This design was run with modified .lib files in place of the original ASAP7 PDK's. Gate delays, capacitances and power were changed (see the excerpt below), so these are not the results of the original ASAP7. The PDK's .lef, .gds and wire RC files are unchanged.

`src/rtl/win3x3_gen_pkg.sv`:
```
// Shared definitions for the 3x3 window generator and its consumers.
// Holds the default geometry and the window tap index used by the
// multiplier array to pick taps in row-major order.
package win3x3_gen_pkg;

  localparam int unsigned DATA_W_DEF = 8;
  localparam int unsigned IMG_W_DEF  = 32;
  localparam int unsigned IMG_H_DEF  = 32;
  localparam int unsigned CNT_W_DEF  = 6;
  localparam int unsigned NUM_TAPS   = 9;

  // Row-major tap position inside the 3x3 window (TL = oldest row/column).
  typedef enum logic [3:0] {
    TL = 4'd0,
    TM = 4'd1,
    TR = 4'd2,
    ML = 4'd3,
    MM = 4'd4,
    MR = 4'd5,
    BL = 4'd6,
    BM = 4'd7,
    BR = 4'd8
  } tap_idx_e;

endpackage

```
`src/rtl/win_line_buf.sv`:
```
// One image row of pixel storage, indexed by column.
// Read-before-write: rdata_c returns the entry at addr as it was before the
// write that happens on the same rising edge.
// Ports: clk, we (write enable), addr (column), wdata (new entry),
//        rdata_c (combinational read of the current entry).
module win_line_buf #(
  parameter int unsigned DATA_W = 8,
  parameter int unsigned DEPTH  = 32,
  parameter int unsigned AW     = $clog2(DEPTH)
) (
  input  logic              clk,
  input  logic              we,
  input  logic [AW-1:0]     addr,
  input  logic [DATA_W-1:0] wdata,
  output logic [DATA_W-1:0] rdata_c
);

  logic [DATA_W-1:0] mem [DEPTH];

  assign rdata_c = mem[addr];

  // Contents are never reset; they are masked by win_valid until refilled.
  always_ff @(posedge clk) begin
    if (we) mem[addr] <= wdata;
  end

endmodule

```
`src/rtl/win3x3_gen.sv`:
```
// 3x3 sliding-window generator: turns a raster pixel stream into nine taps
// per output position ("valid" convolution, no border padding).
// Ports:
//   clk, rst           rising-edge clock, synchronous active-high reset
//   pix_in/pix_valid   input pixel stream, row-major raster order
//   pix_ready          combinational: block can take a pixel this cycle
//   win0..win8         registered taps, win0 = (r-2,c-2) ... win8 = (r,c)
//   win_valid          taps hold a complete window
//   win_last           final window of the frame
//   win_ready          downstream accepts the window
module win3x3_gen
  import win3x3_gen_pkg::*;
#(
  parameter int unsigned DATA_W = DATA_W_DEF,
  parameter int unsigned IMG_W  = IMG_W_DEF,
  parameter int unsigned IMG_H  = IMG_H_DEF,
  parameter int unsigned CNT_W  = CNT_W_DEF
) (
  input  logic              clk,
  input  logic              rst,
  input  logic [DATA_W-1:0] pix_in,
  input  logic              pix_valid,
  output logic              pix_ready,
  output logic [DATA_W-1:0] win0,
  output logic [DATA_W-1:0] win1,
  output logic [DATA_W-1:0] win2,
  output logic [DATA_W-1:0] win3,
  output logic [DATA_W-1:0] win4,
  output logic [DATA_W-1:0] win5,
  output logic [DATA_W-1:0] win6,
  output logic [DATA_W-1:0] win7,
  output logic [DATA_W-1:0] win8,
  output logic              win_valid,
  output logic              win_last,
  input  logic              win_ready
);

  localparam int unsigned LB_AW = $clog2(IMG_W);

  logic [CNT_W-1:0]  row;
  logic [CNT_W-1:0]  col;
  logic [DATA_W-1:0] win_q [NUM_TAPS];
  logic [DATA_W-1:0] lb0_rd;
  logic [DATA_W-1:0] lb1_rd;
  logic              accept;
  logic              col_last;
  logic              row_last;
  logic              full_win;

  // A held window blocks intake so nothing downstream of it can change.
  assign pix_ready = !win_valid || win_ready;
  assign accept    = pix_valid && pix_ready;

  assign col_last = (col == CNT_W'(IMG_W - 1));
  assign row_last = (row == CNT_W'(IMG_H - 1));
  assign full_win = (row >= CNT_W'(2)) && (col >= CNT_W'(2));

  // lb0 holds row r-1; lb1 holds row r-2 (fed from lb0's old entry).
  win_line_buf #(
    .DATA_W (DATA_W),
    .DEPTH  (IMG_W),
    .AW     (LB_AW)
  ) u_lb0 (
    .clk     (clk),
    .we      (accept),
    .addr    (col[LB_AW-1:0]),
    .wdata   (pix_in),
    .rdata_c (lb0_rd)
  );

  win_line_buf #(
    .DATA_W (DATA_W),
    .DEPTH  (IMG_W),
    .AW     (LB_AW)
  ) u_lb1 (
    .clk     (clk),
    .we      (accept),
    .addr    (col[LB_AW-1:0]),
    .wdata   (lb0_rd),
    .rdata_c (lb1_rd)
  );

  // Raster counters, window shift register and output qualifiers.
  always_ff @(posedge clk) begin
    if (rst) begin
      row       <= '0;
      col       <= '0;
      win_valid <= 1'b0;
      win_last  <= 1'b0;
      win_q     <= '{default: '0};
    end else if (accept) begin
      if (col_last) begin
        col <= '0;
        row <= row_last ? '0 : row + CNT_W'(1);
      end else begin
        col <= col + CNT_W'(1);
      end
      // Shift left one column; the new right column comes from the buffers.
      win_q[TL] <= win_q[TM];
      win_q[TM] <= win_q[TR];
      win_q[TR] <= lb1_rd;
      win_q[ML] <= win_q[MM];
      win_q[MM] <= win_q[MR];
      win_q[MR] <= lb0_rd;
      win_q[BL] <= win_q[BM];
      win_q[BM] <= win_q[BR];
      win_q[BR] <= pix_in;
      // Columns 0..1 and rows 0..1 leave stale taps, so they stay invalid.
      win_valid <= full_win;
      win_last  <= full_win && row_last && col_last;
    end else if (win_valid && win_ready) begin
      win_valid <= 1'b0;
      win_last  <= 1'b0;
    end
  end

  assign win0 = win_q[TL];
  assign win1 = win_q[TM];
  assign win2 = win_q[TR];
  assign win3 = win_q[ML];
  assign win4 = win_q[MM];
  assign win5 = win_q[MR];
  assign win6 = win_q[BL];
  assign win7 = win_q[BM];
  assign win8 = win_q[BR];

endmodule

```
`config.mk`:
```
export PLATFORM = asap7
export DESIGN_NAME = win3x3_gen
export DESIGN_NICKNAME = d
export VERILOG_FILES = /design/src/rtl/win3x3_gen_pkg.sv /design/src/rtl/win_line_buf.sv /design/src/rtl/win3x3_gen.sv
export SDC_FILE = /design/constraint.sdc
export NUM_CORES = 1
export LEC_CHECK = 0
export BC_NLDM_LIB_FILES = /design/modified/asap7sc7p5t_AO_RVT_FF_nldm_211120.lib /design/modified/asap7sc7p5t_INVBUF_RVT_FF_nldm_220122.lib /design/modified/asap7sc7p5t_OA_RVT_FF_nldm_211120.lib /design/modified/asap7sc7p5t_SIMPLE_RVT_FF_nldm_211120.lib /design/modified/asap7sc7p5t_SEQ_RVT_FF_nldm_220123.lib
export BUFFER_PORTS_ARGS = -buffer_cell BUFx2_ASAP7_75t_R
export CORE_ASPECT_RATIO = 1.2
export CORE_MARGIN = 1
export CORE_UTILIZATION = 49
export CORNER = BC
export DETAILED_ROUTE_END_ITERATION = 10
export PLACE_DENSITY_LB_ADDON = 0.15
export SYNTH_ARGS = -nofsm -noshare
export SYNTH_HDL_FRONTEND = slang
export SYNTH_SLANG_ARGS = --single-unit
```
`constraint.sdc`:
```
# times in ps, capacitances in fF
create_clock -name clk -period 1138 [get_ports clk]
set_clock_uncertainty 5 [all_clocks]
set_input_delay 170.7 -clock clk [delete_from_list [all_inputs] [get_ports clk]]
set_output_delay 170.7 -clock clk [all_outputs]
set_load 2 [all_outputs]
```
`asap7_excerpts/config.mk`:
```
# Excerpt of asap7/config.mk
# A value set with ?= is a default, which the design's own settings replace.
export DONT_USE_CELLS          = *x1p*_ASAP7* *xp*_ASAP7*
export DONT_USE_CELLS          += SDF* ICG*
export IO_PLACER_H             ?= M4
export IO_PLACER_V             ?= M5
export MIN_ROUTING_LAYER       ?= M2
export MIN_CLK_ROUTING_LAYER   ?= M4
export MAX_ROUTING_LAYER       ?= M7
```
`asap7_excerpts/tech.lef`:
```
# Excerpt of asap7/lef/asap7_tech_1x_201209.lef
LAYER M2
  TYPE ROUTING ;
  DIRECTION HORIZONTAL ;
  WIDTH 0.018 ;
  PITCH 0.045 0.036 ;
END M2
LAYER M3
  TYPE ROUTING ;
  DIRECTION VERTICAL ;
  PITCH 0.036 ;
  WIDTH 0.018 ;
END M3
LAYER M4
  TYPE ROUTING ;
  DIRECTION HORIZONTAL ;
  PITCH 0.048 ;
  WIDTH 0.024 ;
END M4
LAYER M5
  TYPE ROUTING ;
  DIRECTION VERTICAL ;
  PITCH 0.048 ;
  WIDTH 0.024 ;
END M5
LAYER M6
  TYPE ROUTING ;
  DIRECTION HORIZONTAL ;
  PITCH 0.064 ;
  WIDTH 0.032 ;
END M6
LAYER M7
  TYPE ROUTING ;
  DIRECTION VERTICAL ;
  PITCH 0.064 ;
  WIDTH 0.032 ;
  TYPE ROUTING ;
  DIRECTION VERTICAL ;
END M7
# Excerpt of asap7/lef/asap7sc7p5t_28_R_1x_220121a.lef
SITE asap7sc7p5t
  CLASS CORE ;
  SIZE 0.054 BY 0.270 ;
END asap7sc7p5t
```
`asap7_excerpts/setRC.tcl`:
```
# Excerpt of asap7/setRC.tcl
# kohm/um and fF/um, for estimates until the routed wires are extracted.
set_layer_rc -layer M2 -resistance 4.62311E-02 -capacitance 1.84542E-01
set_layer_rc -layer M3 -resistance 3.63251E-02 -capacitance 1.53955E-01
set_layer_rc -layer M4 -resistance 2.03083E-02 -capacitance 1.89434E-01
set_layer_rc -layer M5 -resistance 1.93005E-02 -capacitance 1.71593E-01
set_layer_rc -layer M6 -resistance 1.18619E-02 -capacitance 1.76146E-01
set_layer_rc -layer M7 -resistance 1.25311E-02 -capacitance 1.47030E-01
set_wire_rc -signal -resistance 3.23151E-02 -capacitance 1.73323E-01
set_wire_rc -clock -resistance 5.13971E-02 -capacitance 1.44549E-01
```
`asap7_excerpts/modified/cells.lib`:
```
/* modified .lib (not the original values) */
/* Excerpt of the modified library that the flow read. Cells: for some kinds of gate, the type with
   the most total area after synthesis of run 1. It also covers part of the worst setup path after
   synthesis of run 1. Some of that path's arcs have their delay table, with only the index points
   near the path's slews and loads. Where several tables fit an arc's edges, the slowest sets its
   delay; tables that set no delay on this path are left out. Further tables are examples, with
   their first few index points only. All files have the units and conditions of the first. Other
   cells, attributes and tables are omitted. */
/* /design/modified/asap7sc7p5t_AO_RVT_FF_nldm_211120.lib (modified) */
library (asap7sc7p5t_AO_RVT_FF_nldm_211120) {
  delay_model : table_lookup;
  capacitive_load_unit (1,ff);
  leakage_power_unit : "1pW";
  time_unit : "1ps";
  voltage_unit : "1V";
  nom_voltage : 0.77;
  lu_table_template (delay_template_7x7_x1) {
    variable_1 : input_net_transition;
    variable_2 : total_output_net_capacitance;
  }
  cell (AO21x1_ASAP7_75t_R) {
    area : 0.08748;
    leakage_power () {
      value : 82.8353;
    }
    pin (Y) {
      direction : output;
      function : "(A1 * A2) + (B)";
      timing () {
        related_pin : "A1";
        timing_sense : positive_unate;
        timing_type : combinational;
        cell_rise (delay_template_7x7_x1) {
          index_1 ("5, 10, 20");
          index_2 ("0.72, 1.44, 2.88");
          values ( \
            "13.5361, 16.0332, 20.5059", \
            "14.4999, 17.0011, 21.4678", \
            "16.0956, 18.6426, 23.1569" \
          );
        }
      }
    }
    pin (A1) {
      direction : input;
      capacitance : 0.539407;
    }
    pin (A2) {
      direction : input;
      capacitance : 0.551731;
    }
    pin (B) {
      direction : input;
      capacitance : 0.551983;
    }
  }
}
/* /design/modified/asap7sc7p5t_INVBUF_RVT_FF_nldm_220122.lib (modified) */
library (asap7sc7p5t_INVBUF_RVT_FF_nldm_211120) {
  lu_table_template (delay_template_7x7_x1) {
    variable_1 : input_net_transition;
    variable_2 : total_output_net_capacitance;
  }
  cell (BUFx2_ASAP7_75t_R) {
    area : 0.0729;
    leakage_power () {
      value : 84.3692;
    }
    pin (Y) {
      direction : output;
      function : "A";
    }
    pin (A) {
      direction : input;
      capacitance : 0.605894;
    }
  }
  cell (BUFx6f_ASAP7_75t_R) {
    area : 0.1458;
    pin (Y) {
      direction : output;
      function : "A";
      timing () {
        related_pin : "A";
        timing_sense : positive_unate;
        timing_type : combinational;
        cell_rise (delay_template_7x7_x1) {
          index_1 ("5, 10, 20, 40, 80");
          index_2 ("2.88, 5.76, 11.52, 23.04");
          values ( \
            "18.3345, 21.1204, 25.9379, 34.786", \
            "20.9185, 23.6903, 28.466, 37.3105", \
            "25.0763, 27.8802, 32.6765, 41.5747", \
            "30.7723, 33.6548, 38.5713, 47.4664", \
            "38.1594, 41.2129, 46.2936, 55.2026" \
          );
        }
      }
    }
    pin (A) {
      direction : input;
      capacitance : 1.39982;
    }
  }
  cell (INVx1_ASAP7_75t_R) {
    area : 0.04374;
    leakage_power () {
      value : 28.0499;
    }
    pin (Y) {
      direction : output;
      function : "!A";
      timing () {
        related_pin : "A";
        timing_sense : negative_unate;
        timing_type : combinational;
        cell_rise (delay_template_7x7_x1) {
          index_1 ("5, 10, 20");
          index_2 ("0.72, 1.44");
          values ( \
            "6.33211, 8.73981", \
            "8.13408, 10.7901", \
            "10.6842, 14.2122" \
          );
        }
      }
    }
    pin (A) {
      direction : input;
      capacitance : 0.717902;
    }
  }
}
/* /design/modified/asap7sc7p5t_OA_RVT_FF_nldm_211120.lib (modified) */
library (asap7sc7p5t_OA_RVT_FF_nldm_211120) {
  lu_table_template (delay_template_7x7_x1) {
    variable_1 : input_net_transition;
    variable_2 : total_output_net_capacitance;
  }
  power_lut_template (power_template_7x7_x1) {
    variable_1 : input_transition_time;
    variable_2 : total_output_net_capacitance;
  }
  cell (OA21x2_ASAP7_75t_R) {
    area : 0.10206;
    leakage_power () {
      value : 104.186;
    }
    pin (Y) {
      direction : output;
      function : "(A1 * B) + (A2 * B)";
      timing () {
        related_pin : "B";
        timing_sense : positive_unate;
        timing_type : combinational;
        when : "(A1 * !A2)";
        cell_rise (delay_template_7x7_x1) {
          index_1 ("10, 20, 40");
          index_2 ("1.44, 2.88");
          values ( \
            "20.9092, 24.0194", \
            "23.0966, 26.2023", \
            "26.4899, 29.6766" \
          );
        }
      }
      internal_power () {
        related_pin : "B";
        when : "(!A1 * A2)";
        rise_power (power_template_7x7_x1) {
          index_1 ("5, 10");
          index_2 ("1.44, 2.88, 5.76");
          values ( \
            "0.201201, 0.210512, 0.220888", \
            "0.195734, 0.204427, 0.215354" \
          );
        }
      }
    }
    pin (A1) {
      direction : input;
      capacitance : 0.680193;
    }
    pin (A2) {
      direction : input;
      capacitance : 0.713339;
    }
    pin (B) {
      direction : input;
      capacitance : 0.699953;
    }
  }
}
/* /design/modified/asap7sc7p5t_SIMPLE_RVT_FF_nldm_211120.lib (modified) */
library (asap7sc7p5t_SIMPLE_RVT_FF_nldm_250407) {
  lu_table_template (delay_template_7x7) {
    variable_1 : input_net_transition;
    variable_2 : total_output_net_capacitance;
  }
  power_lut_template (power_template_7x7) {
    variable_1 : input_transition_time;
    variable_2 : total_output_net_capacitance;
  }
  cell (AND2x2_ASAP7_75t_R) {
    area : 0.08748;
    cell_leakage_power : 71.2838;
    leakage_power () {
      value : 71.2838;
    }
    pin (Y) {
      direction : output;
      function : "(A * B)";
    }
    pin (A) {
      direction : input;
      capacitance : 0.52594;
    }
    pin (B) {
      direction : input;
      capacitance : 0.53662;
    }
  }
  cell (AND2x4_ASAP7_75t_R) {
    area : 0.1458;
    pin (Y) {
      direction : output;
      function : "(A * B)";
      timing () {
        related_pin : "B";
        timing_sense : positive_unate;
        timing_type : combinational;
        cell_rise (delay_template_7x7) {
          index_1 ("10, 20");
          index_2 ("2.88, 5.76");
          values ( \
            "25.7405, 29.8773", \
            "30.0203, 34.1816" \
          );
        }
      }
    }
    pin (A) {
      direction : input;
      capacitance : 1.04931;
    }
    pin (B) {
      direction : input;
      capacitance : 1.01119;
    }
  }
  cell (NAND2x1_ASAP7_75t_R) {
    area : 0.08748;
    cell_leakage_power : 49.6555;
    leakage_power () {
      value : 49.6555;
    }
    pin (Y) {
      direction : output;
      function : "(!A) + (!B)";
      timing () {
        related_pin : "B";
        timing_sense : negative_unate;
        timing_type : combinational;
        cell_rise (delay_template_7x7) {
          index_1 ("10, 20, 40");
          index_2 ("0.72, 1.44");
          values ( \
            "8.03799, 10.2139", \
            "10.3476, 13.2252", \
            "13.7296, 17.4997" \
          );
        }
      }
      internal_power () {
        related_pin : "B";
        rise_power (power_template_7x7) {
          index_1 ("5, 10, 20");
          index_2 ("0.72, 1.44");
          values ( \
            "0.31079, 0.339794", \
            "0.283459, 0.308623", \
            "0.273797, 0.288851" \
          );
        }
      }
    }
    pin (A) {
      direction : input;
      capacitance : 1.18688;
    }
    pin (B) {
      direction : input;
      capacitance : 1.1886;
    }
  }
  cell (NOR2x1_ASAP7_75t_R) {
    area : 0.08748;
    cell_leakage_power : 57.3411;
    leakage_power () {
      value : 57.3411;
    }
    pin (Y) {
      direction : output;
      function : "(!A * !B)";
      timing () {
        related_pin : "A";
        timing_sense : negative_unate;
        timing_type : combinational;
        cell_rise (delay_template_7x7) {
          index_1 ("5, 10, 20");
          index_2 ("0.72, 1.44");
          values ( \
            "9.19834, 11.7593", \
            "10.8506, 13.4933", \
            "12.9791, 16.13" \
          );
        }
      }
    }
    pin (A) {
      direction : input;
      capacitance : 1.39448;
    }
    pin (B) {
      direction : input;
      capacitance : 1.41336;
    }
  }
  cell (OR2x2_ASAP7_75t_R) {
    area : 0.08748;
    cell_leakage_power : 134.567;
    leakage_power () {
      value : 134.567;
    }
    pin (Y) {
      direction : output;
      function : "(A) + (B)";
      timing () {
        related_pin : "B";
        timing_sense : positive_unate;
        timing_type : combinational;
        cell_rise (delay_template_7x7) {
          index_1 ("5, 10, 20");
          index_2 ("1.44, 2.88");
          values ( \
            "17.0392, 20.0004", \
            "18.9542, 21.9096", \
            "22.4523, 25.4044" \
          );
        }
      }
    }
    pin (A) {
      direction : input;
      capacitance : 0.700425;
    }
    pin (B) {
      direction : input;
      capacitance : 0.697891;
    }
  }
  cell (XOR2x2_ASAP7_75t_R) {
    area : 0.16038;
    cell_leakage_power : 105.672;
    leakage_power () {
      value : 105.672;
    }
    pin (Y) {
      direction : output;
      function : "(A * !B) + (!A * B)";
      timing () {
        related_pin : "A";
        timing_sense : non_unate;
        timing_type : combinational;
        cell_rise (delay_template_7x7) {
          index_1 ("5, 10, 20");
          index_2 ("1.44, 2.88, 5.76");
          values ( \
            "36.8493, 40.9734, 47.9938", \
            "39.19, 43.3207, 50.3397", \
            "43.2609, 47.395, 54.4184" \
          );
        }
      }
    }
    pin (A) {
      direction : input;
      capacitance : 0.91616;
    }
    pin (B) {
      direction : input;
      capacitance : 0.995201;
    }
  }
}
/* /design/modified/asap7sc7p5t_SEQ_RVT_FF_nldm_220123.lib (modified) */
library (asap7sc7p5t_SEQ_RVT_FF_nldm_220123) {
  lu_table_template (delay_template_7x7) {
    variable_1 : input_net_transition;
    variable_2 : total_output_net_capacitance;
  }
  power_lut_template (passive_power_template_7x1) {
    variable_1 : input_transition_time;
  }
  cell (DFFHQNx1_ASAP7_75t_R) {
    area : 0.2916;
    leakage_power () {
      value : 106.996;
    }
    pin (QN) {
      direction : output;
      function : "IQN";
      timing () {
        related_pin : "CLK";
        timing_sense : non_unate;
        timing_type : rising_edge;
        cell_rise (delay_template_7x7) {
          index_1 ("5, 10");
          index_2 ("0.72, 1.44, 2.88");
          values ( \
            "62.109, 68.2386, 78.2605", \
            "65.0032, 71.0595, 81.0928" \
          );
        }
      }
    }
    pin (CLK) {
      direction : input;
      capacitance : 0.490689;
      internal_power () {
        when : "(!D * !QN)";
        fall_power (passive_power_template_7x1) {
          index_1 ("5, 10, 20");
          values ( \
            "0.58395, 0.579237, 0.575042" \
          );
        }
      }
    }
    pin (D) {
      direction : input;
      capacitance : 0.584069;
    }
    ff (IQN,IQNN) {
      clocked_on : "CLK";
      next_state : "!D";
    }
  }
}
```
The following results are with the modified .lib, not the original.
Use of the excerpt's cells after synthesis of run 1

Cells by type:

| cell type        | number | area (um^2) |
|---|---|---|
| DFFHQNx1         | 603    | 175.835 |
| NAND2x1          | 637    | 55.725 |
| OA21x2           | 468    | 47.764 |
| AO21x1           | 286    | 25.019 |
| BUFx2            | 178    | 12.976 |
| INVx1            | 257    | 11.241 |
| NOR2x1           | 98     | 8.573 |
| AND2x2           | 63     | 5.511 |
| BUFx6f           | 34     | 4.957 |
| OR2x2            | 30     | 2.624 |
| AND2x4           | 6      | 0.875 |
| XOR2x2           | 3      | 0.481 |
| other types (22) | 468    | 52.211 |
| all cells        | 3131   | 403.793 |

Worst setup path after synthesis of run 1, arc by arc

OpenSTA, ideal clock, no wires.

Path kind: input -> register
Input arrival: 170.7 ps

Arc by arc:

| cell type | arc    | edges        | slew at the input (ps) | output load (fF) | arc delay (ps) | output arrival (ps) |
|---|---|---|---|---|---|---|
| OR2x2     | B -> Y | rise -> rise | 0.0                    | 1.40             | 15.0           | 185.7 |
| BUFx6f    | A -> Y | rise -> rise | 11.2                   | 5.23             | 23.7           | 209.4 |
| AND2x4    | B -> Y | rise -> rise | 14.2                   | 2.00             | 26.3           | 235.7 |
| BUFx6f    | A -> Y | rise -> rise | 11.8                   | 6.42             | 25.0           | 260.7 |
| AND3x2    | C -> Y | rise -> rise | 16.2                   | 3.06             | 42.4           | 303.2 |
| BUFx6f    | A -> Y | rise -> rise | 26.0                   | 14.33            | 36.6           | 339.8 |
| NAND2x1   | A -> Y | rise -> fall | 29.8                   | 5.65             | 21.0           | 360.8 |
| BUFx4f    | A -> Y | fall -> fall | 35.0                   | 9.03             | 41.7           | 402.5 |
| NAND2x1   | B -> Y | fall -> rise | 25.2                   | 0.70             | 11.1           | 413.7 |
| OA21x2    | B -> Y | rise -> rise | 17.5                   | 0.58             | 20.7           | 434.4 |

Arrival time: 434.4 ps
Data required time: 1104.9 ps
Path slack: 670.5 ps

The following results are with the modified .lib, not the original.
==> results of run 1 <==
[layer usage]
| metal | track usage (%) | wire length (µm) | vias up |
|---|---|---|---|
| M6 | 0 | 0 | 0 |
| M1 | - | - | 10100 |
| M5 | 0.962 | 82 | 0 |
| M7 | 0 | 0 | - |
| M4 | 1.21 | 679 | 73 |
| M3 | 25.1 | 4750 | 1293 |
| M2 | 27.1 | 3630 | 15300 |
[metrics by stage]
| step | area, µm² | util [%] | worst slack, ps |
|---|---|---|---|
| 6_report | 409 | 50.0 | 495 |
| 3_3_place_gp | 397 | 48.5 | 486 |
| 5_1_grt | 409 | 50.0 | 479 |
| 4_1_cts | 409 | 50.0 | 503 |
| 3_5_place_dp | 397 | 48.5 | 479 |
| 2_1_floorplan | 404 | - | 671 |
[worst reg2reg max path, stage by stage (launching register included)]
cell and delay [ps]:
DFFHQNx3 129, INVx2 54, BUFx3 80, AND3x2 77, BUFx6f 49, NAND2x1 159, AND2x2 50, AO21x1 15
[how the worst max path moves through the flow]
stage / depth (start not counted) / from / endpoint / slack [ps]
after CTS: 5 / col[0]$_SDFFE_PP0P_ / u_lb1.mem[16][6]$_DFFE_PP_ / 503
final: 7 / col[1]$_SDFFE_PP0P_ / u_lb1.mem[2][6]$_DFFE_PP_ / 495
after detailed placement: 8 / win_ready / u_lb0.mem[21][5]$_DFFE_PP_ / 479
after global routing: 5 / col[0]$_SDFFE_PP0P_ / u_lb1.mem[16][6]$_DFFE_PP_ / 479
after floorplan: 10 / win_ready / u_lb0.mem[21][3]$_DFFE_PP_ / 671
after global placement: 8 / win_ready / u_lb0.mem[21][5]$_DFFE_PP_ / 486
[layout by cell type, fill, tap and decap left out, types with 4 or more instances in the layout]
cell	netlist	final
NAND2x2	7	7
DFFHQNx1	603	600
OR5x1	8	8
AND3x1	51	50
AO33x2	23	23
AND2x2	63	63
AO221x1	6	6
BUFx3	55	22
INVx1	257	254
BUFx2	178	90
OR4x2	5	5
AO32x1	9	9
OA211x2	210	210
AO21x1	286	286
BUFx12	0	5
OA21x2	468	468
OR2x2	30	30
OR4x1	15	15
NOR2x1	98	98
OR3x1	21	21
INVx2	2	4
OAI21x1	26	26
AND2x4	6	6
BUFx8	0	8
NAND2x1	637	637
AOI22x1	7	7
BUFx16f	0	26
BUFx6f	34	6
INVx4	0	4
[area by class of cell]
type | instances | share of cell area [%]
multi-input cells | 1989 | 46.9
well taps | 291 | 2.07
clock buffers | 44 | 2.84
clock inverters | 7 | 0.199
flip-flops and latches | 603 | 43.0
repair buffers | 114 | 2.22
inverters | 259 | 2.79
[cell families (layout without fill, tap and decap cells)]
group / count (synthesis) / count (layout) / share of synthesized area (%)
AO/OA/AOI/OAI: 1037 / 1037 / 26.5
AND/OR/NAND/NOR: 947 / 947 / 20.9
flip-flops: 603 / 603 / 43.5
buffers and inverters: 539 / 424 / 8.89
XOR/XNOR: 5 / 5 / 0.199
[registers in the layout (all words and copies together) (netlist names), 8 cells and up, named ones only]
name and count:
win6 8, u_lb1.mem 256, win3 8, win5 8, win4 8, win1 8, win8 8, u_lb0.mem 256
win2 8, win7 8, win0 8
[where the power goes]
group	leakage (nW)	internal (mW)	total [mW]	switching (mW)
Sequential	60.4	0.703	0.743	0.0405
Combinational	162	0.157	0.326	0.169
Clock	11.5	0.334	0.606	0.272
==> results.py, run 1 <==
metrics = {
    "finish": {
        "fin_nets": 3007,
        "fin_cells": 3307,
        "fillers": 4168,
        "multi_input_area_um2": 192,
        "antenna_cells": 0,
        "area_growth_pct": 1.39,
        "drive_gt1_share_pct": 33.0,
        "final-seq-area_um2": 176,
    },
    "route": {
        "ant_nets": 0,
        "wl_um": 9130,
        "drt-initial-drc-count": 609,
        "drc": 0,
        "vias": 26800,
        "wire_per_inst_um": 2.76,
        "viasPerCell": 8.09,
        "dr.pass1.iters": 4,
    },
    "setup_path": {
        "critPathMaxFanout": 52,
        "reg2reg_depth": 7,
        "path_cells": "INVx2 > BUFx3 > AND3x2 > BUFx6f > NAND2x1 > AND2x2 > AO21x1",
        "required_ps": 1242,
        "r2r_start": "col[1]$_SDFFE_PP0P_",
        "cpPeakStageDelay_ps": 129,
        "worstReg2RegEnd": "u_lb1.mem[2][6]$_DFFE_PP_",
        "cp.arrival_ps": 747,
        "crit_type": "reg -> reg",
        "start_kind": "register",
        "r2r_slack_ps": 495,
        "cpLargestDelayFamily": "simple AND/OR/NAND/NOR gates",
        "end_kind": "register",
        "cpMaxStageDelayCell": "DFFHQNx3",
        "crit_buf_inv": 3,
    },
    "synth": {
        "synth.yosys.seq_area_share_pct": 43.5,
        "synth_top_area_cell": "DFFHQNx1",
        "syn_avg_cell_area_um2": 0.129,
        "syn_inst": 3131,
        "ys.flop_type": "DFFHQNx1",
        "synth_top_area_share_pct": 43.5,
        "yosys.cell_count.top_type": "NAND2x1",
        "synth_common_cells": "637 x NAND2x1, 603 x DFFHQNx1, 468 x OA21x2",
        "synth_cell_types": 34,
        "ys_seq_elements": 603,
        "ys_warn_count": 1,
        "synth_fp_nets": 3143,
        "async_flop_share_pct": 0,
        "synthTopCellsByArea": "DFFHQNx1 44%, NAND2x1 14%, OA21x2 12%",
        "synthesis.area_um2": 404,
    },
    "floorplan": {
        "dieArea_um2": 943,
        "die_y_um": 33.4,
        "io-pin-count": 87,
        "initial_utilization_pct": 49.3,
        "rows": 116,
        "die_x_um": 28.2,
        "core_area_um2": 819,
    },
    "clocking": {
        "clk_latency_ps": 137,
        "cts-resized-gates": 0,
        "clockBufferDepth": 3,
        "postCtsSetupBuffers": 0,
        "cts_root_buf": "BUFx8",
        "clkSlewWorstSetupHoldPaths_ps": 25,
        "cts_hold_buffers": 0,
        "cts_buffers": 28,
        "cts_tree": "built",
        "cts.sinks": 603,
        "htree_levels": 1,
    },
    "timing": {
        "hold_slack_ps": 42.1,
        "period_share_pct": 56.5,
        "rsz0062_at_grt": "no",
        "slew-limit-headroom_pct": -6.58,
        "fin_tns_setup_ps": 0,
        "setup_viol": 0,
        "post-route-min-period_ps": 643,
        "max_freq_ghz": 1.56,
        "final-hold-violation-count": 0,
        "slew_viol_final": 54,
        "worst_pin_slew_ps": 341,
    },
    "outcome": {
        "status": "finished, violations left",
        "failed_checks": "slew limit",
    },
    "place": {
        "place.gp.congestion": 0.567,
        "hpwl_um": 5630,
        "dp_cells": 3256,
        "io_buffer_count": 86,
    },
    "hold_path": {
        "worstHoldPathType": "in -> reg",
        "min_to": "win_valid$_SDFFE_PP0P_",
        "hold_path_startpoint": "rst",
        "whs_path_depth": 2,
    },
    "grt": {
        "grt_pass1_wl_um": 13600,
        "grt.total_usage_pct": 11.3,
        "grt-ovfl-total": 0,
        "grt_pass1_vias": 23300,
        "grt_max_degree": 113,
    },
    "power": {
        "power.leakage_nw": 234,
        "ir_drop_v": 0.00254,
        "p_total_mw": 1.68,
        "p_per_area_nw_per_um2": 4090,
    },
    "run": {
        "max_cap_violations": 0,
    },
}
Power figures use the tool's default switching activity.
==> run 2, diff against run 1 <==
- clock period: 1138 -> 526 ps (I/O delays scaled with it)
The following results are with the modified .lib, not the original.
==> run 2 against run 1 <==
Against the previous run:
- the flow now finishes without violations
- clock power increased by 120%
- die area unchanged
- non-clock buffer count rose by 70
- power is 120% higher
- first-iteration DRC count fell by 11%
- critical endpoint is now u_lb1.mem[21][2]$_DFFE_PP_
- largest cell class unchanged
==> results.py, run 2 (synthesized netlist as in run 1, its figures left out) <==
metrics = {
    "outcome": {
        "status": "completed",
    },
    "place": {
        "io_buffer_count": 86,
        "postPlaceCellArea_um2": 404,
        "hpwl_um": 5900,
        "place.gp.congestion": 0.584,
    },
    "run": {
        "max_cap_violations": 0,
    },
    "floorplan": {
        "rows": 116,
        "core_area_um2": 819,
        "initial_utilization_pct": 49.3,
        "die_y_um": 33.4,
        "dieArea_um2": 943,
        "io-pin-count": 87,
        "die_x_um": 28.2,
    },
    "setup_path": {
        "crit_type": "reg -> reg",
        "end_kind": "register",
        "crit_path_frequent_cell": "OA21x2",
        "cp.arrival_ps": 624,
        "cpLargestDelayFamily": "simple AND/OR/NAND/NOR gates",
        "cpMaxStageDelayCell": "DFFHQNx1",
        "crit_buf_inv": 0,
        "cpPeakStageDelay_ps": 114,
        "path_cells": "AND2x2 > OA211x2 > AO21x1 > OA21x2 > OR4x2 > OA21x2",
        "required_ps": 649,
        "critPathMaxFanout": 33,
        "start_kind": "register",
    },
    "timing": {
        "period_share_pct": 95.3,
        "final-hold-violation-count": 0,
        "rsz0062_at_grt": "no",
        "max_freq_ghz": 1.99,
        "slew-limit-headroom_pct": 15.9,
        "setup_viol": 0,
        "worst_pin_slew_ps": 269,
        "slew_viol_final": 0,
        "post-route-min-period_ps": 501,
        "fin_tns_setup_ps": 0,
        "hold_slack_ps": 11.6,
    },
    "grt": {
        "grt.total_usage_pct": 11.1,
        "grt_max_degree": 86,
        "grt-ovfl-total": 0,
        "grt_pass1_vias": 23900,
        "grt_pass1_wl_um": 13500,
    },
    "route": {
        "viasPerCell": 7.90,
        "drt-initial-drc-count": 544,
        "wire_per_inst_um": 2.64,
        "wl_m2_um": 3580,
        "ant_nets": 0,
        "drc": 0,
        "vias": 26700,
        "wl_m4_um": 637,
        "dr_wl_m3_um": 4560,
        "wl_um": 8920,
        "dr.pass1.iters": 4,
    },
    "clocking": {
        "htree_levels": 1,
        "clk_latency_ps": 137,
        "clockBufferDepth": 3,
        "cts_tree": "built",
        "cts_buffers": 29,
        "clkSlewWorstSetupHoldPaths_ps": 27,
        "cts_root_buf": "BUFx8",
        "cts.sinks": 603,
    },
    "hold_path": {
        "worstHoldPathType": "in -> reg",
        "hold_path_startpoint": "pix_in[5]",
    },
    "power": {
        "p_per_area_nw_per_um2": 8800,
        "p_total_mw": 3.68,
        "ir_drop_v": 0.00486,
        "power.leakage_nw": 244,
    },
    "finish": {
        "design_area_um2": 418,
        "fin_nets": 3078,
        "area_growth_pct": 3.40,
        "mostFrequentLayoutCell": "NAND2x1",
        "fillers": 4058,
        "layout_common_cells": "637 x NAND2x1, 600 x DFFHQNx1, 468 x OA21x2",
        "fin_util_pct": 51.0,
        "drive_gt1_share_pct": 34.6,
        "antenna_cells": 0,
        "reg_top3": "u_lb0.mem x256, u_lb1.mem x256",
    },
}
-- run 2: metrics by stage --
stage / worst slack (ps) / instances
finish: 24.6 / 3378
detailed placement: 34.3 / 3318
global placement: 41.7 / 3318
global route: 16.3 / 3378
CTS: 45.6 / 3378
floorplan: 137 / 3131
-- run 2: what timing repair did --
item	4_1_cts	5_1_grt
endpoints found under the hold margin	5	0
hold buffers	8	0
resized for setup	0	0
endpoints found under the setup margin	0	0
setup buffers	0	0
-- run 2: final timing paths --
path	endpoint	slack (ps)	cells past startpoint
max reg2reg	u_lb1.mem[21][2]$_DFFE_PP_	25	6
min reg2reg	u_lb0.mem[10][2]$_DFFE_PP_	67	2
min	u_lb0.mem[8][5]$_DFFE_PP_	12	2
max	u_lb1.mem[21][2]$_DFFE_PP_	25	6
-- run 2: power by group --
| part | leakage [nW] | total, mW | switching, mW | internal (mW) |
|---|---|---|---|---|
| logic | 172 | 0.718 | 0.367 | 0.351 |
| clock network | 12.1 | 1.36 | 0.603 | 0.752 |
| registers | 60.4 | 1.60 | 0.0821 | 1.52 |
-- run 2: worst register-to-register path, delay by kind of cell, from the launching register on --
family	cells	stage delay [ps]
compound gates	4	195
simple gates	2	183
flops	1	114
-- run 2: final cells by class --
cell class | count | area (µm²) | share of cell area, %
Multi-Input combinational cell | 1989 | 192 | 46.0
Sequential cell | 603 | 176 | 42.1
Timing Repair Buffer | 184 | 16.4 | 3.93
Clock buffer | 42 | 11.9 | 2.85
Inverter | 259 | 11.4 | 2.73
Tap cell | 291 | 8.49 | 2.03
Clock inverter | 10 | 1.33 | 0.318
-- run 2: layer usage --
layer  share of wire (%)  GRT usage (%)  up-vias
M4                   7.1           1.25       85
M2                    40           26.5    15100
M3                    51           24.1     1244
M5                   1.6           1.51        0
M6                     0              0        0
M7                     0              0        -
M1                     -              -    10200
==> run 3, diff against run 2 <==
- GPL_TIMING_DRIVEN: not set -> 0
- RECOVER_POWER: not set -> 100
The following results are with the modified .lib, not the original.
==> run 3 against run 2 <==
Against the previous run:
- utilization up 1.6 points
- via count up 10%
- hold slack worse by 4.4 ps
- maximum frequency up 1.3%
- sequential share of layout area down 1.3 points
- register-to-register slack better by 7 ps
- critical path depth up 1
- sequential cell count unchanged
- global-route usage up 3.7 points
- cell area up 3.1%
- combinational power up 16%
- highest routed layer is now M7
==> results.py, run 3 (synthesized netlist as in run 1, its figures left out) <==
metrics = {
    "timing": {
        "worst_pin_slew_ps": 120,
        "max_freq_ghz": 2.02,
        "slew-limit-headroom_pct": 62.4,
        "final-hold-violation-count": 0,
        "rsz0062_at_grt": "no",
        "hold_slack_ps": 7.22,
        "slew_viol_final": 0,
        "post-route-min-period_ps": 495,
        "fin_tns_setup_ps": 0,
        "setup_viol": 0,
        "period_share_pct": 94.1,
    },
    "clocking": {
        "htree_levels": 1,
        "clk_latency_ps": 141,
        "cts_root_buf": "BUFx8",
        "cts_buffers": 28,
        "postCtsSetupBuffers": 0,
        "clockBufferDepth": 3,
        "cts.sinks": 603,
        "cts_tree": "built",
        "cts_hold_buffers": 15,
        "clkSlewWorstSetupHoldPaths_ps": 30,
        "cts-resized-gates": 0,
    },
    "setup_path": {
        "cp.arrival_ps": 619,
        "path_depth": 7,
        "reg2reg_depth": 7,
        "crit_type": "reg -> reg",
        "start_kind": "register",
        "critPathMaxFanout": 10,
        "required_ps": 650,
        "end_kind": "register",
        "cpPeakStageDelay_ps": 109,
        "path_cells": "AND2x2 > BUFx3 > OA211x2 > OR5x1 > AND4x1 > BUFx2 > OA21x2",
        "crit_buf_inv": 2,
        "cpMaxStageDelayCell": "DFFHQNx1",
        "cpLargestDelayFamily": "simple AND/OR/NAND/NOR gates",
        "r2r_slack_ps": 31,
    },
    "power": {
        "ir_drop_v": 0.00448,
        "intPower_mw": 2.63,
        "seq_power_share_pct": 42.7,
        "comb_power_share_pct": 22.2,
        "clkPwrFrac_pct": 35.1,
        "p_per_area_nw_per_um2": 8710,
        "switching_share_pct": 29.9,
        "power.net_switching_mw": 1.12,
        "power.leakage_nw": 255,
    },
    "grt": {
        "grt-ovfl-total": 0,
        "grt.total_usage_pct": 14.7,
        "grt_max_degree": 29,
        "grt_pass1_vias": 25800,
        "grt_pass1_wl_um": 16700,
    },
    "finish": {
        "antenna_cells": 0,
        "layout_common_cells": "641 x NAND2x1, 603 x DFFHQNx1, 468 x OA21x2",
        "mostFrequentLayoutCell": "NAND2x1",
        "fin_util_pct": 52.6,
        "area_growth_pct": 6.57,
        "drive_gt1_share_pct": 37.9,
        "fin_nets": 3274,
        "reg_top3": "u_lb0.mem x256, u_lb1.mem x256",
    },
    "floorplan": {
        "dieArea_um2": 943,
        "rows": 116,
        "initial_utilization_pct": 49.3,
        "die_x_um": 28.2,
        "core_area_um2": 819,
        "io-pin-count": 87,
        "die_y_um": 33.4,
    },
    "route": {
        "drc": 0,
        "dr.pass1.iters": 5,
        "ant_nets": 0,
        "wl_um": 11900,
        "wire_per_inst_um": 3.34,
        "vias": 29400,
        "viasPerCell": 8.24,
        "drt-initial-drc-count": 723,
    },
    "outcome": {
        "status": "completed",
    },
    "run": {
        "max_cap_violations": 0,
    },
    "place": {
        "hpwl_um": 8940,
        "io_buffer_count": 86,
        "place.gp.congestion": 0.676,
    },
    "hold_path": {
        "whs_path_depth": 4,
        "worstHoldPathType": "in -> reg",
    },
}
## run 3: changes by cell type in the layout (fill, tap and decap cells not counted), moves of 4 or more
cell and change:
NAND2x1 +4, BUFx2 +220, BUFx4f +6, AND2x2 +4, NAND2x2 -4, AND2x4 -4
BUFx3 -35
## run 3: final cells by class
cell class	instances	area (µm²)
clock inverters	9	0.700
well taps	291	8.49
inverters	259	11.4
multi-input cells	1989	192
clock buffers	40	11.4
repair buffers	101	7.36
fillers	4195	388
plain buffers	280	23.7
flip-flops and latches	603	176
## run 3: path summary, 6_finish.rpt
check / start / endpoint
worst min-delay path: pix_in[6] / u_lb0.mem[4][6]$_DFFE_PP_
worst max register to register: register / u_lb1.mem[15][6]$_DFFE_PP_
worst min register to register: u_lb0.mem[10][2]$_DFFE_PP_ / u_lb0.mem[10][2]$_DFFE_PP_
worst max-delay path: register / u_lb1.mem[15][6]$_DFFE_PP_
## run 3: routing by layer
layer  track usage (%)  up-vias  wire, µm
M1                   -    10600         -
M2                31.8    16500      4100
M3                32.7     2036      6160
M4                2.68      233      1190
M5                3.52       15       428
M6              0.0654       10         7
M7               0.573        -        54
## run 3: power by group through the flow
stage	logic, mW	registers [mW]	clock network [mW]
after CTS	0.828	1.60	1.32
after global routing	0.852	1.61	1.36
after detailed placement	0.822	1.66	0
final	0.831	1.60	1.32
after floorplan	0.658	1.65	0
after global placement	0.819	1.66	0
## run 3: worst register-to-register path, stage delays in order (launching register included)
cell and delay [ps]:
DFFHQNx1 109, AND2x2 56, BUFx3 40, OA211x2 52, OR5x1 48, AND4x1 63
BUFx2 77, OA21x2 37
## run 3: stage by stage
step	area [µm²]	worst slack (ps)	total power, mW	std cells
2_1_floorplan	404	137	2.31	3131
3_3_place_gp	419	60.6	2.48	3508
3_5_place_dp	419	59.8	2.48	3508
4_1_cts	432	61.7	3.74	3572
5_1_grt	430	26.6	3.82	3572
6_report	430	31.2	3.75	3572
